**src/rtl/alu_op_sequencer_if.sv**
```systemverilog
// alu_op_sequencer_if
//   Command and result channels of the ALU operand/result sequencer.
//   Command channel: in_valid/in_ready handshake carrying {in_opcode, in_a, in_b}.
//   Result channel : out_valid/out_ready handshake carrying
//                    {out_result, out_carry, out_zero, out_opcode}.
//   Modports:
//     master - command producer / result consumer (surrounding datapath)
//     slave  - the sequencer itself
interface alu_op_sequencer_if #(
  parameter int DATA_W = 4
);
  logic              in_valid;
  logic              in_ready;
  logic [2:0]        in_opcode;
  logic [DATA_W-1:0] in_a;
  logic [DATA_W-1:0] in_b;

  logic              out_valid;
  logic              out_ready;
  logic [DATA_W-1:0] out_result;
  logic              out_carry;
  logic              out_zero;
  logic [2:0]        out_opcode;

  modport master (
    output in_valid, in_opcode, in_a, in_b, out_ready,
    input  in_ready, out_valid, out_result, out_carry, out_zero, out_opcode
  );

  modport slave (
    input  in_valid, in_opcode, in_a, in_b, out_ready,
    output in_ready, out_valid, out_result, out_carry, out_zero, out_opcode
  );
endinterface

```
**src/rtl/alu_op_sequencer.sv**
```systemverilog
// alu_op_sequencer
//   Sequential front/back end for the 4-bit combinational ALU. Commands
//   {opcode, A, B} are buffered in a DEPTH-entry FIFO; the FIFO head drives
//   the ALU inputs, and the ALU outputs are registered into a backpressured
//   single-entry output stage together with the head opcode.
//
//   Ports:
//     clk, rst_n          clock (rising edge), async active-low reset
//     flush               sync clear of FIFO and output stage (out data kept)
//     bus (slave)         command channel in_* and result channel out_*
//     alu_opcode/a/b      head entry to the ALU (zero when FIFO empty)
//     alu_result/carry/zero  ALU outputs
//     fifo_count          FIFO occupancy 0..DEPTH
//
//   Optional feature (macro ALU_SEQ_STICKY_FLAGS_EN):
//     sticky_clr in, sticky_carry/sticky_zero out - OR-accumulated flags over
//     every capture; cleared by sticky_clr (a same-cycle capture wins), not by
//     flush.
module alu_op_sequencer #(
  parameter int DATA_W = 4,
  parameter int DEPTH  = 4
) (
  input  logic                       clk,
  input  logic                       rst_n,
  input  logic                       flush,
  alu_op_sequencer_if.slave          bus,
  output logic [2:0]                 alu_opcode,
  output logic [DATA_W-1:0]          alu_a,
  output logic [DATA_W-1:0]          alu_b,
  input  logic [DATA_W-1:0]          alu_result,
  input  logic                       alu_carry,
  input  logic                       alu_zero,
`ifdef ALU_SEQ_STICKY_FLAGS_EN
  input  logic                       sticky_clr,
  output logic                       sticky_carry,
  output logic                       sticky_zero,
`endif
  output logic [$clog2(DEPTH):0]     fifo_count
);

  localparam int PTR_W = $clog2(DEPTH);
  localparam int CNT_W = PTR_W + 1;

  typedef enum logic {
    S_IDLE = 1'b0,
    S_FULL = 1'b1
  } out_state_t;

  out_state_t state, state_nxt;

  logic [2:0]        mem_op [DEPTH];
  logic [DATA_W-1:0] mem_a  [DEPTH];
  logic [DATA_W-1:0] mem_b  [DEPTH];

  logic [PTR_W-1:0]  wr_ptr;
  logic [PTR_W-1:0]  rd_ptr;
  logic [CNT_W-1:0]  count;

  logic              fifo_empty;
  logic              fifo_full;
  logic              out_valid;
  logic              push_en;
  logic              capture;
  logic              capture_en;

  logic [DATA_W-1:0] out_result_q;
  logic              out_carry_q;
  logic              out_zero_q;
  logic [2:0]        out_opcode_q;

  assign fifo_empty = (count == '0);
  assign fifo_full  = (count == CNT_W'(DEPTH));
  assign out_valid  = (state == S_FULL);

  // Capture is the raw pop opportunity; flush suppresses both push and pop so
  // the FIFO clears cleanly and the output registers keep their last data.
  assign capture    = !fifo_empty && (!out_valid || bus.out_ready);
  assign capture_en = capture && !flush;
  assign push_en    = bus.in_valid && !fifo_full && !flush;

  assign bus.in_ready   = !fifo_full;
  assign bus.out_valid  = out_valid;
  assign bus.out_result = out_result_q;
  assign bus.out_carry  = out_carry_q;
  assign bus.out_zero   = out_zero_q;
  assign bus.out_opcode = out_opcode_q;
  assign fifo_count     = count;

  // ALU drive from the FIFO head
  always_comb begin
    alu_opcode = '0;
    alu_a      = '0;
    alu_b      = '0;
    if (!fifo_empty) begin
      alu_opcode = mem_op[rd_ptr];
      alu_a      = mem_a[rd_ptr];
      alu_b      = mem_b[rd_ptr];
    end
  end

  // FIFO storage (data only; validity is tracked by count)
  always_ff @(posedge clk) begin
    if (push_en) begin
      mem_op[wr_ptr] <= bus.in_opcode;
      mem_a[wr_ptr]  <= bus.in_a;
      mem_b[wr_ptr]  <= bus.in_b;
    end
  end

  // FIFO pointers and occupancy
  always_ff @(posedge clk or negedge rst_n) begin
    if (!rst_n) begin
      wr_ptr <= '0;
      rd_ptr <= '0;
      count  <= '0;
    end else if (flush) begin
      wr_ptr <= '0;
      rd_ptr <= '0;
      count  <= '0;
    end else begin
      if (push_en)    wr_ptr <= wr_ptr + PTR_W'(1);
      if (capture_en) rd_ptr <= rd_ptr + PTR_W'(1);
      case ({push_en, capture_en})
        2'b10:   count <= count + CNT_W'(1);
        2'b01:   count <= count - CNT_W'(1);
        default: count <= count;
      endcase
    end
  end

  // Output-stage FSM
  always_ff @(posedge clk or negedge rst_n) begin
    if (!rst_n) state <= S_IDLE;
    else        state <= state_nxt;
  end

  always_comb begin
    state_nxt = state;
    case (state)
      S_IDLE:  if (capture) state_nxt = S_FULL;
      S_FULL:  if (bus.out_ready && !capture) state_nxt = S_IDLE;
      default: state_nxt = S_IDLE;
    endcase
    if (flush) state_nxt = S_IDLE;
  end

  // Output-stage data registers
  always_ff @(posedge clk or negedge rst_n) begin
    if (!rst_n) begin
      out_result_q <= '0;
      out_carry_q  <= 1'b0;
      out_zero_q   <= 1'b0;
      out_opcode_q <= '0;
    end else if (capture_en) begin
      out_result_q <= alu_result;
      out_carry_q  <= alu_carry;
      out_zero_q   <= alu_zero;
      out_opcode_q <= alu_opcode;
    end
  end

`ifdef ALU_SEQ_STICKY_FLAGS_EN
  // Clear first, then OR in the current capture so a setting capture wins.
  always_ff @(posedge clk or negedge rst_n) begin
    if (!rst_n) begin
      sticky_carry <= 1'b0;
      sticky_zero  <= 1'b0;
    end else begin
      sticky_carry <= (sticky_clr ? 1'b0 : sticky_carry) | (capture_en & alu_carry);
      sticky_zero  <= (sticky_clr ? 1'b0 : sticky_zero)  | (capture_en & alu_zero);
    end
  end
`endif

endmodule

```
**src/flat_wrapper.sv**
```systemverilog
// flat-port wrapper written by rule: the top's interface ports become plain ports
module alu_op_sequencer_flat 
#(
  parameter int DATA_W = 4,
  parameter int DEPTH  = 4
)
  (clk, rst_n, flush, alu_opcode, alu_a, alu_b, alu_result, alu_carry, alu_zero, fifo_count, bus_in_valid, bus_in_opcode, bus_in_a, bus_in_b, bus_out_ready, bus_in_ready, bus_out_valid, bus_out_result, bus_out_carry, bus_out_zero, bus_out_opcode);
  alu_op_sequencer_if #(.DATA_W(DATA_W)) bus_i ();
  input  logic clk;
  input  logic rst_n;
  input  logic flush;
  output logic [2:0] alu_opcode;
  output logic [DATA_W-1:0] alu_a;
  output logic [DATA_W-1:0] alu_b;
  input  logic [DATA_W-1:0] alu_result;
  input  logic alu_carry;
  input  logic alu_zero;
  output logic [$clog2(DEPTH):0] fifo_count;
  input wire logic [$bits(bus_i.in_valid)-1:0] bus_in_valid;
  input wire logic [$bits(bus_i.in_opcode)-1:0] bus_in_opcode;
  input wire logic [$bits(bus_i.in_a)-1:0] bus_in_a;
  input wire logic [$bits(bus_i.in_b)-1:0] bus_in_b;
  input wire logic [$bits(bus_i.out_ready)-1:0] bus_out_ready;
  output wire logic [$bits(bus_i.in_ready)-1:0] bus_in_ready;
  output wire logic [$bits(bus_i.out_valid)-1:0] bus_out_valid;
  output wire logic [$bits(bus_i.out_result)-1:0] bus_out_result;
  output wire logic [$bits(bus_i.out_carry)-1:0] bus_out_carry;
  output wire logic [$bits(bus_i.out_zero)-1:0] bus_out_zero;
  output wire logic [$bits(bus_i.out_opcode)-1:0] bus_out_opcode;
  assign bus_i.in_valid = bus_in_valid;
  assign bus_i.in_opcode = bus_in_opcode;
  assign bus_i.in_a = bus_in_a;
  assign bus_i.in_b = bus_in_b;
  assign bus_i.out_ready = bus_out_ready;
  assign bus_in_ready = bus_i.in_ready;
  assign bus_out_valid = bus_i.out_valid;
  assign bus_out_result = bus_i.out_result;
  assign bus_out_carry = bus_i.out_carry;
  assign bus_out_zero = bus_i.out_zero;
  assign bus_out_opcode = bus_i.out_opcode;
  alu_op_sequencer #(.DATA_W(DATA_W), .DEPTH(DEPTH)) u_core (.clk(clk), .rst_n(rst_n), .flush(flush), .bus(bus_i), .alu_opcode(alu_opcode), .alu_a(alu_a), .alu_b(alu_b), .alu_result(alu_result), .alu_carry(alu_carry), .alu_zero(alu_zero), .fifo_count(fifo_count));
endmodule
```
**config.mk**
```make
export PLATFORM = asap7
export DESIGN_NAME = alu_op_sequencer_flat
export DESIGN_NICKNAME = d
export VERILOG_FILES = /design/src/rtl/alu_op_sequencer_if.sv /design/src/rtl/alu_op_sequencer.sv /design/src/flat_wrapper.sv
export SDC_FILE = /design/constraint.sdc
export NUM_CORES = 1
export LEC_CHECK = 0
export CORE_ASPECT_RATIO = 1.2
export CORE_MARGIN = 2.5
export CORE_UTILIZATION = 25
export CORNER = TC
export DETAILED_ROUTE_END_ITERATION = 6
export DONT_BUFFER_PORTS = 1
export GPL_TIMING_DRIVEN = 0
export PLACE_DENSITY = 0.47
export SLEW_MARGIN = 0
export SYNTH_ARGS = -nofsm -noshare
export SYNTH_HDL_FRONTEND = slang
export SYNTH_SLANG_ARGS = --single-unit
```
**constraint.sdc**
```tcl
# times in ps, capacitances in fF
create_clock -name clk -period 275 [get_ports clk]
set_input_delay 55 -clock clk [delete_from_list [all_inputs] [get_ports clk]]
set_output_delay 55 -clock clk [all_outputs]
set_load 2 [all_outputs]
```
# Word level (Yosys, flattened, before mapping)
# Memory sizes are Yosys's and may differ from the RTL's.
# Index checks and enable logic that the tools add are counted.
# word_totals
output_inout_bits,25
ram_bits,44
inputBits,22
ff_bits,17
memories,3
# op_classes
eq_ne,3
n_bitwise,1
n_reduce_logical,15
n_addsub,4
n_mux,15
# mem_list
name,depth,width,rd,rd_ports_with_merged_regs,wr,line_no,text
u_core.mem_a,4,4,1,0,1,alu_op_sequencer.sv:52,logic [DATA_W-1:0] mem_a [DEPTH];
u_core.mem_b,4,4,1,0,1,alu_op_sequencer.sv:53,logic [DATA_W-1:0] mem_b [DEPTH];
u_core.mem_op,4,3,1,0,1,alu_op_sequencer.sv:51,logic [2:0] mem_op [DEPTH];
# op_table
cell,count
$mux 2,4
$mux 4,2
$mux 3,2
$pmux 3 s2,1
$logic_and 1x1->1,5
$logic_not 1->1,5
$mux 1,5
$add 2x1->2 const B,2
$reduce_bool 2->1,2
$add 3x1->3 const B,1
$eq 3x3->1 const B,1
$logic_not 3->1,1
$reduce_bool 3->1,1
$sub 3x1->3 const B,1
$eq 2x1->1 const B,1
$eq 2x2->1 const B,1
$pmux 1 s2,1
$logic_or 1x1->1,1
$not 1->1,1

# Longest topological paths before layout
# Gate-level depths: netlist (run 1).
# logic_depth
ltp_word,8
ltp_mapped,7
mapped_depth_nobuf,4

# Worst setup path before layout (run 1)
# Ideal clock, no wire load.
# synth_path
kind,reg2out
startpoint,reg u_core.rd_ptr[0]
endpoint,out alu_a[0]
path_buffers,2
arrival_time_ps,208.4
stages_incl_launch_ff,6
setup_slack_ps,11.6
required_time_ps,220.0
path_cell_list,DFFASRHQNx1 -> BUFx2 -> BUFx2 -> NAND2x1 -> OA211x2 -> OA21x2
# synth_via
elab_chain_cells,2
# synth_rtl
element,line_no,text
from (decl),alu_op_sequencer.sv:56,logic [PTR_W-1:0] rd_ptr;
from (signal assigned),alu_op_sequencer.sv:122,if (capture_en) rd_ptr <= rd_ptr + PTR_W'(1);
$mem_v2 4x4,n/a,
$mux 4,alu_op_sequencer.sv:94,if (!fifo_empty) begin
to (decl),flat_wrapper.sv:13,output logic [DATA_W-1:0] alu_a;
# Every way passes these cells.

# Final worst setup path (run 1)
# layout_path
startpoint,reg u_core.rd_ptr[0]
endpoint,out alu_opcode[0]
# layout_via
elab_chain_cells,2
# layout_rtl
element,line_no,text
$mem_v2 4x3,n/a,
$mux 3,alu_op_sequencer.sv:94,
to (decl),flat_wrapper.sv:12,output logic [2:0] alu_opcode;
# Every way passes these cells.

==> results of run 1 <==
## cell families (layout without fill, tap and decap cells)
group           count (synthesis)  in the layout  synth area share (%)
compound gates                100            100                 23.38
xor+xnor                        1              1                0.3556
buf+inv                        95            118                 12.22
flops                          61             61                 42.74
other cells                     1             17               0.09699
simple gates                   99             99                 21.21
## Yosys cell counts
| cell type | number | area [µm²] |
|---|---|---|
| AND3x1 | 8 | 0.6998 |
| BUFx6f | 4 | 0.5832 |
| INVx1 | 62 | 2.712 |
| INVx2 | 1 | 0.05832 |
| OA211x2 | 24 | 2.799 |
| XNOR2x2 | 1 | 0.1604 |
| AO21x2 | 27 | 2.756 |
| NAND3x1 | 2 | 0.3208 |
| AO21x1 | 16 | 1.400 |
| OR2x2 | 1 | 0.08748 |
| AND2x4 | 1 | 0.1458 |
| OAI21x1 | 1 | 0.1166 |
| TIEHIx1 | 1 | 0.04374 |
| OR3x1 | 8 | 0.6998 |
| BUFx3 | 8 | 0.6998 |
| AOI21x1 | 2 | 0.2333 |
| NAND2x1 | 24 | 2.100 |
| BUFx2 | 20 | 1.458 |
| AO221x1 | 1 | 0.1458 |
| DFFASRHQNx1 | 17 | 6.444 |
| AND2x2 | 7 | 0.6124 |
| OA21x2 | 28 | 2.858 |
| AO211x2 | 1 | 0.2333 |
| OR4x1 | 11 | 1.123 |
| NOR2x1 | 1 | 0.08748 |
| AND4x1 | 35 | 3.572 |
| OR5x1 | 1 | 0.1166 |
| DFFHQNx1 | 44 | 12.83 |
## worst max-delay path: stages (launching register included)
cell and delay, ps:
DFFASRHQNx1 66, BUFx6f 27, BUFx3 23, NAND2x1 9, OA211x2 36, OA21x2 30
## final cells by class
| class | count | share of cell area, % |
|---|---|---|
| Inverter | 63 | 5.337 |
| Multi-Input combinational cell | 200 | 39.04 |
| Sequential cell | 61 | 37.13 |
| Clock buffer | 14 | 3.174 |
| Clock inverter | 2 | 0.3090 |
| Buffer | 32 | 6.545 |
| Tap cell | 106 | 5.955 |
| Tie cell | 17 | 1.433 |
| Timing Repair Buffer | 7 | 1.067 |
## power breakdown
part	total [mW]	internal, mW	switching, mW	leakage, nW
clock network	0.210	0.111	0.0993	2.24
registers	0.393	0.363	0.0298	12.8
logic	0.274	0.135	0.139	28.9
## worst max-delay path by stage
stage	startpoint	endpoint	slack, ps	cells after the start
after floorplan	u_core.rd_ptr[0]$_DFFE_PN0P_	alu_a[0]	12	5
after global placement	u_core.rd_ptr[0]$_DFFE_PN0P_	alu_a[1]	-11	5
after detailed placement	u_core.rd_ptr[0]$_DFFE_PN0P_	alu_a[0]	-8	5
after CTS	u_core.rd_ptr[0]$_DFFE_PN0P_	alu_opcode[1]	-37	5
after global routing	u_core.rd_ptr[0]$_DFFE_PN0P_	alu_b[2]	-46	4
final	u_core.rd_ptr[0]$_DFFE_PN0P_	alu_opcode[0]	-35	5
## repair_timing
item | 4_1_cts | 5_1_grt
hold buffers | 3 | 1
hold endpoints to repair | 19 | 1
gates cloned | 0 | 0
endpoints found under the setup margin | 11 | 11
setup buffers | 3 | 0
resized for setup | 19 | 0
pin swaps | 1 | 0
## state kept, by name, indices dropped and copies added (netlist names)
signal and flops:
u_core.bus.out_carry 1, u_core.rd_ptr 2, u_core.wr_ptr 2, u_core.mem_op 12, u_core.bus.out_result 4, u_core.mem_a 16
u_core.mem_b 16, u_core.fifo_count 3, u_core.bus.out_opcode 3, u_core.bus.out_valid 1, u_core.bus.out_zero 1
## layer usage
layer  vias to the layer above  track usage, %  wire (µm)
M1                        1269               -          -
M2                        1796           9.019        486
M3                         160           7.385        512
M4                          31           2.862        138
M5                           0           1.578         52
M6                           0               0          0
M7                           -               0          0
==> metrics.csv, run 1 <==
metric,value,unit
CTS root buf,BUFx4,
FP Rows,53,
pin count of the biggest net entering global routing,18,
Max Cap Viol,0,
clock period minus final worst setup slack,309.8,ps
GRT Total Usage,4.224,%
register clock-pin slew on the reported worst setup and hold paths,22,ps
Hold Path Stages,2,
final std cells w/o fill,502,
RSZ-0062 raised after global routing,yes,
IO Port Bufs,0,
CP endpoint kind,output pin,
syn_area_per_cell,0.1263,µm²
"Hold Vio Cnt, Final",0,
Max clock buf depth,2,
first-pass GRT wire length,1729,µm
initial core utilization,25.82,%
sequential area share after synthesis,42.74,%
r2r setup slk,17,ps
Worst Hold End,u_core.mem_b[0][2]$_DFFE_PP_,
Post-DP HPWL,816.8,µm
DIE WIDTH,17.26,µm
vias in the first global route,2867,
setup TNS,-361.8,ps
Inst Count DP,479,
Critical Path RT,220,ps
violated checks,setup timing,
leakage,43.93,nW
post-synthesis cell count,357,
post-synthesis register bit count,61,
maximum level of the CTS H-tree,3,
DR WL/cell,2.369,µm
drc violations,0,
Final Net Count,413,
"Clk Latency, worst-skew pair",63,ps
Final setup violation count,11,
reg2reg end,u_core.mem_b[1][1]$_DFFE_PP_,
Min-Delay Startpoint,bus_in_b[2],
Initial DRC Count,74,
Diodes inserted,0,
first-pass detailed-route iteration total,4,
"Non-Filler Cell Area, Final",51.90,µm²
CP Launch Type,flip-flop,
status,finished with violations,
synth warn,1,
Worst R2R Start,u_core.fifo_count[2]$_DFFE_PN0P_,
multi-input logic area,20.27,µm²
total power,0.8769,mW
via count,3256,
synthesized area,45.10,µm²
CTS Buf Count,9,
Crit path arrival time,255,ps
total gr overflow,0,
synthesis-to-layout area growth,15.10,%
fmax,3.228,GHz
DP Area,48.89,µm²
core area,174.6,µm²
Post-Route WL,1189,µm
CTS tree,built,
Worst Slack Setup Final,-34.83,ps
Synth cell types,28,
relative slew slack,76.05,%
Worst R2R Path Depth,5,
"most common cell after layout, fill and taps aside",INVx1,
Worst VDD drop,0.002695,V
die extent in y,19.71,µm
WS Path Type,reg -> out,
share of layout cells above drive strength 1,36.87,%
fill count,830,
Die ar.,340.2,µm²
remaining antenna violation count after routing,0,
most frequent cells in the layout,"62 x INVx1, 44 x DFFHQNx1, 35 x AND4x1, 28 x OA21x2, 27 x AO21x2",
gp weighted congestion,0.5306,
Post-Place Worst Slack,-7.925,ps
Cell Pwr Density,16890,nW/µm²
CP Max Fanout,6,
Clock Sinks,61,
Vias/cell,6.486,
fin util,29.72,%
final setup skew,3.889,ps
Worst-Margin Slew,76.65,ps
Final Max Slew Viols,0,
Final period util,112.7,%
Hold WC Path Type,in -> reg,
Min Hold Slack,6.881,ps
num ports,47,
register area,19.27,µm²
Note: power is estimated with default switching activity, not from simulation.
==> run 2, diff against run 1 <==
--- a/config.mk
+++ b/config.mk
@@ -13,6 +13,7 @@
 export DONT_BUFFER_PORTS = 1
 export GPL_TIMING_DRIVEN = 0
 export PLACE_DENSITY = 0.47
+export RECOVER_POWER = 100
 export SLEW_MARGIN = 0
 export SYNTH_ARGS = -nofsm -noshare
 export SYNTH_HDL_FRONTEND = slang
==> metrics.csv, run 2 (synthesized netlist as in run 1, its figures left out) <==
metric,value,unit
status,finished with violations,
violated checks,setup timing,
leakage,43.19,nW
CP Launch Type,flip-flop,
CP Max Fanout,6,
Inst Count DP,479,
FP Rows,53,
CTS tree,built,
Initial DRC Count,74,
r2r setup slk,-8,ps
relative slew slack,76.05,%
register clock-pin slew on the reported worst setup and hold paths,22,ps
die extent in y,19.71,µm
"Non-Filler Cell Area, Final",51.67,µm²
Final setup violation count,20,
share of layout cells above drive strength 1,36.62,%
Diodes inserted,0,
Critical Path End,alu_opcode[0],
remaining antenna violation count after routing,0,
GRT Total Usage,4.224,%
Final Net Count,413,
reg2reg end,u_core.mem_b[1][1]$_DFFE_PP_,
"most common cell after layout, fill and taps aside",INVx1,
fill count,833,
pin count of the biggest net entering global routing,18,
Crit path depth,5,
"Hold Vio Cnt, Final",0,
WS Path Type,reg -> out,
final setup skew,3.890,ps
vias in the first global route,2867,
Crit-path slowest cell,DFFASRHQNx1,
DP Area,48.89,µm²
"Clk Latency, worst-skew pair",63,ps
DR WL/cell,2.369,µm
CP endpoint kind,output pin,
Top delay family on crit path,compound AO/OA/AOI/OAI gates,
Cell Pwr Density,16960,nW/µm²
Post-DP HPWL,816.8,µm
first-pass detailed-route iteration total,4,
CTS Buf Count,9,
initial core utilization,25.82,%
worst-path cell chain,BUFx6f -> BUFx3 -> NAND2x1 -> OA211x2 -> OA21x2,
via count,3260,
core area,174.6,µm²
most frequent cells in the layout,"63 x INVx1, 44 x DFFHQNx1, 35 x AND4x1, 28 x OA21x2, 27 x AO21x2",
fin util,29.59,%
Post-Route WL,1189,µm
synthesis-to-layout area growth,14.58,%
Critical Path RT,220,ps
maximum level of the CTS H-tree,3,
IO Port Bufs,0,
worst path buffer plus inverter count,2,
final std cells w/o fill,502,
biggest regs,"u_core.mem_a: 16 flops, u_core.mem_b: 16 flops, u_core.mem_op: 12 flops",
gp weighted congestion,0.5306,
DIE WIDTH,17.26,µm
Hold WC Path Type,in -> reg,
RSZ-0062 raised after global routing,yes,
Max Cap Viol,0,
multi-input logic area,20.27,µm²
Worst Slack Setup Final,-34.85,ps
total gr overflow,0,
Worst-Margin Slew,76.64,ps
Die ar.,340.2,µm²
fmax,3.227,GHz
CP max stage delay,66,ps
first-pass GRT wire length,1729,µm
Vias/cell,6.494,
CTS root buf,BUFx4,
Worst Setup SP,u_core.rd_ptr[0]$_DFFE_PN0P_,
Crit path arrival time,255,ps
Worst R2R Start,u_core.fifo_count[2]$_DFFE_PN0P_,
Clock Sinks,61,
Final period util,112.7,%
num ports,47,
Final Max Slew Viols,0,
total power,0.8762,mW
register area,19.27,µm²
Max clock buf depth,2,
Worst R2R Path Depth,5,
clock period minus final worst setup slack,309.9,ps
drc violations,0,
Worst VDD drop,0.002694,V
-- run 2: through the flow --
step	setup slack (ps)	setup TNS [ps]	hold WS, ps
2_1_floorplan	11.60	0	33.84
3_3_place_gp	-11.39	-78.59	34.45
3_5_place_dp	-7.925	-59.73	34.44
4_1_cts	-37.18	-395.6	1.462
5_1_grt	-45.54	-745.0	3.213
6_report	-34.85	-415.4	6.846
-- run 2: worst min path at each step --
| stage | start | to | slack [ps] | cells past startpoint |
|---|---|---|---|---|
| 4_1_cts | flush | u_core.wr_ptr[1]$_DFFE_PN0P_ | 1 | 2 |
| 5_1_grt | bus_in_a[2] | u_core.mem_a[0][2]$_DFFE_PP_ | 3 | 2 |
| 2_1_floorplan | rst_n | u_core.bus.out_carry$_DFFE_PN0P_ | 34 | 0 |
| 3_5_place_dp | rst_n | u_core.fifo_count[1]$_DFFE_PN0P_ | 34 | 0 |
| 6_report | bus_in_b[2] | u_core.mem_b[0][2]$_DFFE_PP_ | 7 | 2 |
| 3_3_place_gp | rst_n | u_core.fifo_count[1]$_DFFE_PN0P_ | 34 | 0 |
-- run 2: layout make-up --
class,count,area share (%)
inverter,63,5.333
clock inverter,2,0.3104
clock buffer,14,3.188
timing repair buffer,7,1.072
multi-input combinational,200,39.22
tap,106,5.982
sequential,61,37.30
buffer,32,6.151
tie,17,1.439
-- run 2: worst register-to-register path, stage delays in order (launching register included) --
cell and delay, ps:
DFFASRHQNx1 75, INVx1 44, AO211x2 57, OR3x1 32
BUFx3 34, AO21x2 29
-- run 2: per-layer routing --
metal | GRT usage [%] | wire length, µm
M7 | 0 | 0
M6 | 0 | 0
M5 | 1.578 | 52
M4 | 2.862 | 138
M3 | 7.385 | 512
M2 | 9.019 | 487
-- run 2: report_power, final --
| group | leakage (nW) | switching (mW) | internal [mW] |
|---|---|---|---|
| sequential | 12.8 | 0.0298 | 0.363 |
| combinational | 28.2 | 0.139 | 0.134 |
| clock | 2.24 | 0.0993 | 0.111 |
-- run 2: repair_timing --
action                                  4_1_cts  5_1_grt
setup buffers                                 3        0
endpoints found under the setup margin       11       11
endpoints found under the hold margin        19        1
gates cloned                                  0        0
pin swaps                                     1        0
hold buffers                                  3        1
resized for setup                            19        0
==> run 3, diff against run 2 <==
--- a/config.mk
+++ b/config.mk
@@ -6,7 +6,6 @@
 export NUM_CORES = 1
 export LEC_CHECK = 0
 export CORE_ASPECT_RATIO = 1.2
-export CORE_MARGIN = 2.5
 export CORE_UTILIZATION = 25
 export CORNER = TC
 export DETAILED_ROUTE_END_ITERATION = 6
@@ -14,6 +13,7 @@
 export GPL_TIMING_DRIVEN = 0
 export PLACE_DENSITY = 0.47
 export RECOVER_POWER = 100
+export SETUP_SLACK_MARGIN = 40.0
 export SLEW_MARGIN = 0
 export SYNTH_ARGS = -nofsm -noshare
 export SYNTH_HDL_FRONTEND = slang
==> metrics.csv, run 3 (synthesized netlist as in run 1, its figures left out) <==
metric,value,unit
via count,3319,
num ports,47,
"Clk Latency, worst-skew pair",61,ps
violated checks,setup timing,
Min-Delay Startpoint,flush,
most frequent cells in the layout,"63 x INVx1, 44 x DFFHQNx1, 35 x AND4x1, 28 x OA21x2, 27 x AO21x2",
pin count of the biggest net entering global routing,18,
Final period util,111.9,%
setup TNS,-496.3,ps
clock period minus final worst setup slack,307.7,ps
Max Cap Viol,0,
Max clock buf depth,2,
die extent in y,16.71,µm
gp weighted congestion,0.5530,
total gr overflow,0,
Crit path arrival time,253,ps
fmax,3.250,GHz
leakage,46.27,nW
Clock Sinks,61,
share of layout cells above drive strength 1,38.82,%
CP Launch Type,flip-flop,
Final Max Slew Viols,0,
Cell Pwr Density,16240,nW/µm²
biggest regs,"u_core.mem_a: 16 flops, u_core.mem_b: 16 flops, u_core.mem_op: 12 flops",
"most common cell after layout, fill and taps aside",INVx1,
Die ar.,238.3,µm²
"Hold Vio Cnt, Final",0,
Diodes inserted,0,
Worst VDD drop,0.002907,V
FP Rows,54,
status,finished with violations,
Hold WC Path Type,in -> reg,
WS Path Type,reg -> out,
CP endpoint kind,output pin,
Post-DP HPWL,759.8,µm
core area,177.9,µm²
Worst Slack Setup Final,-32.69,ps
Worst-Margin Slew,82.60,ps
vias in the first global route,3048,
first-pass GRT wire length,1764,µm
Final setup violation count,42,
GRT Total Usage,6.144,%
Final Net Count,424,
Critical Path RT,220,ps
Vias/cell,6.445,
CP Max Fanout,10,
CTS tree,built,
register clock-pin slew on the reported worst setup and hold paths,20,ps
DR WL/cell,2.338,µm
relative slew slack,74.19,%
RSZ-0062 raised after global routing,yes,
drc violations,0,
first-pass detailed-route iteration total,4,
Initial DRC Count,76,
DIE WIDTH,14.26,µm
initial core utilization,25.34,%
final setup skew,3.003,ps
CTS Buf Count,9,
maximum level of the CTS H-tree,3,
remaining antenna violation count after routing,0,
Worst Setup SP,u_core.rd_ptr[0]$_DFFE_PN0P_,
Post-Route WL,1204,µm
Min Hold Slack,4.281,ps
Worst R2R Start,u_core.fifo_count[2]$_DFFE_PN0P_,
synthesis-to-layout area growth,18.20,%
IO Port Bufs,0,
CTS root buf,BUFx4,
run 3: what timing repair did:
| action | in CTS | in global routing |
|---|---|---|
| gates cloned | 5 | 1 |
| setup buffers | 5 | 4 |
| resized for setup | 40 | 4 |
| pin swaps | 29 | 27 |
| hold endpoints to repair | 19 | 0 |
| setup endpoints to repair | 65 | 60 |
| hold buffers | 3 | 0 |
run 3: area by class of cell:
type / count / area [µm²]
Inverter: 63 / 2.756
Sequential cell: 61 / 19.27
Timing Repair Buffer: 17 / 1.516
Tap cell: 108 / 3.149
Buffer: 32 / 3.558
Tie cell: 17 / 0.7436
Clock buffer: 16 / 1.691
Multi-Input combinational cell: 201 / 20.62
Fill cell: 867 / 124.6
run 3: path summary, 6_finish.rpt:
| kind | endpoint | cells past startpoint | slack [ps] |
|---|---|---|---|
| min in group asynchronous | u_core.wr_ptr[0]$_DFFE_PN0P_ | 2 | 15 |
| max in group asynchronous | u_core.bus.out_opcode[1]$_DFFE_PN0P_ | 2 | 237 |
| setup reg to reg | u_core.wr_ptr[0]$_DFFE_PN0P_ | 7 | -13 |
| hold / removal | u_core.fifo_count[1]$_DFFE_PN0P_ | 2 | 4 |
| setup / recovery | alu_a[0] | 5 | -33 |
| hold reg to reg | u_core.mem_b[1][3]$_DFFE_PP_ | 2 | 66 |
run 3: per-layer routing:
metal	wire length [µm]	GRT usage [%]	up-vias	share of wire, %
M7	0	0	-	0
M6	0	0	0	0
M1	-	-	1294	-
M3	565	11.63	165	47
M2	477	13.35	1819	40
M4	105	2.401	41	8.7
M5	56	2.821	0	4.7
run 3: critical path, cell delays in order, from the launching register on:
cell         delay (ps)
DFFASRHQNx1          66
BUFx6f               26
BUFx12f              21
NAND2x1              10
OA211x2              35
OA21x2               28
run 3: report_power, final:
part	switching (mW)	internal (mW)	leakage [nW]	total, mW
clock	0.0930	0.104	2.00	0.197
combinational	0.141	0.134	31.5	0.275
sequential	0.0297	0.363	12.8	0.393
total	0.264	0.602	46.3	0.865
run 3: through the flow:
| stage | total power [mW] | util (%) | setup slack [ps] | cell area (µm²) | instances |
|---|---|---|---|---|---|
| after floorplan | 0.6310 | - | 40.23 | 46.01 | 373 |
| after global placement | 0.6607 | 27.63 | 20.00 | 49.16 | 481 |
| after detailed placement | 0.6620 | 27.63 | 20.62 | 49.16 | 481 |
| after CTS | 0.8722 | 30.03 | -34.73 | 53.44 | 510 |
| after global routing | 0.8951 | 29.96 | -42.00 | 53.30 | 515 |
| final | 0.8655 | 29.96 | -32.69 | 53.30 | 515 |
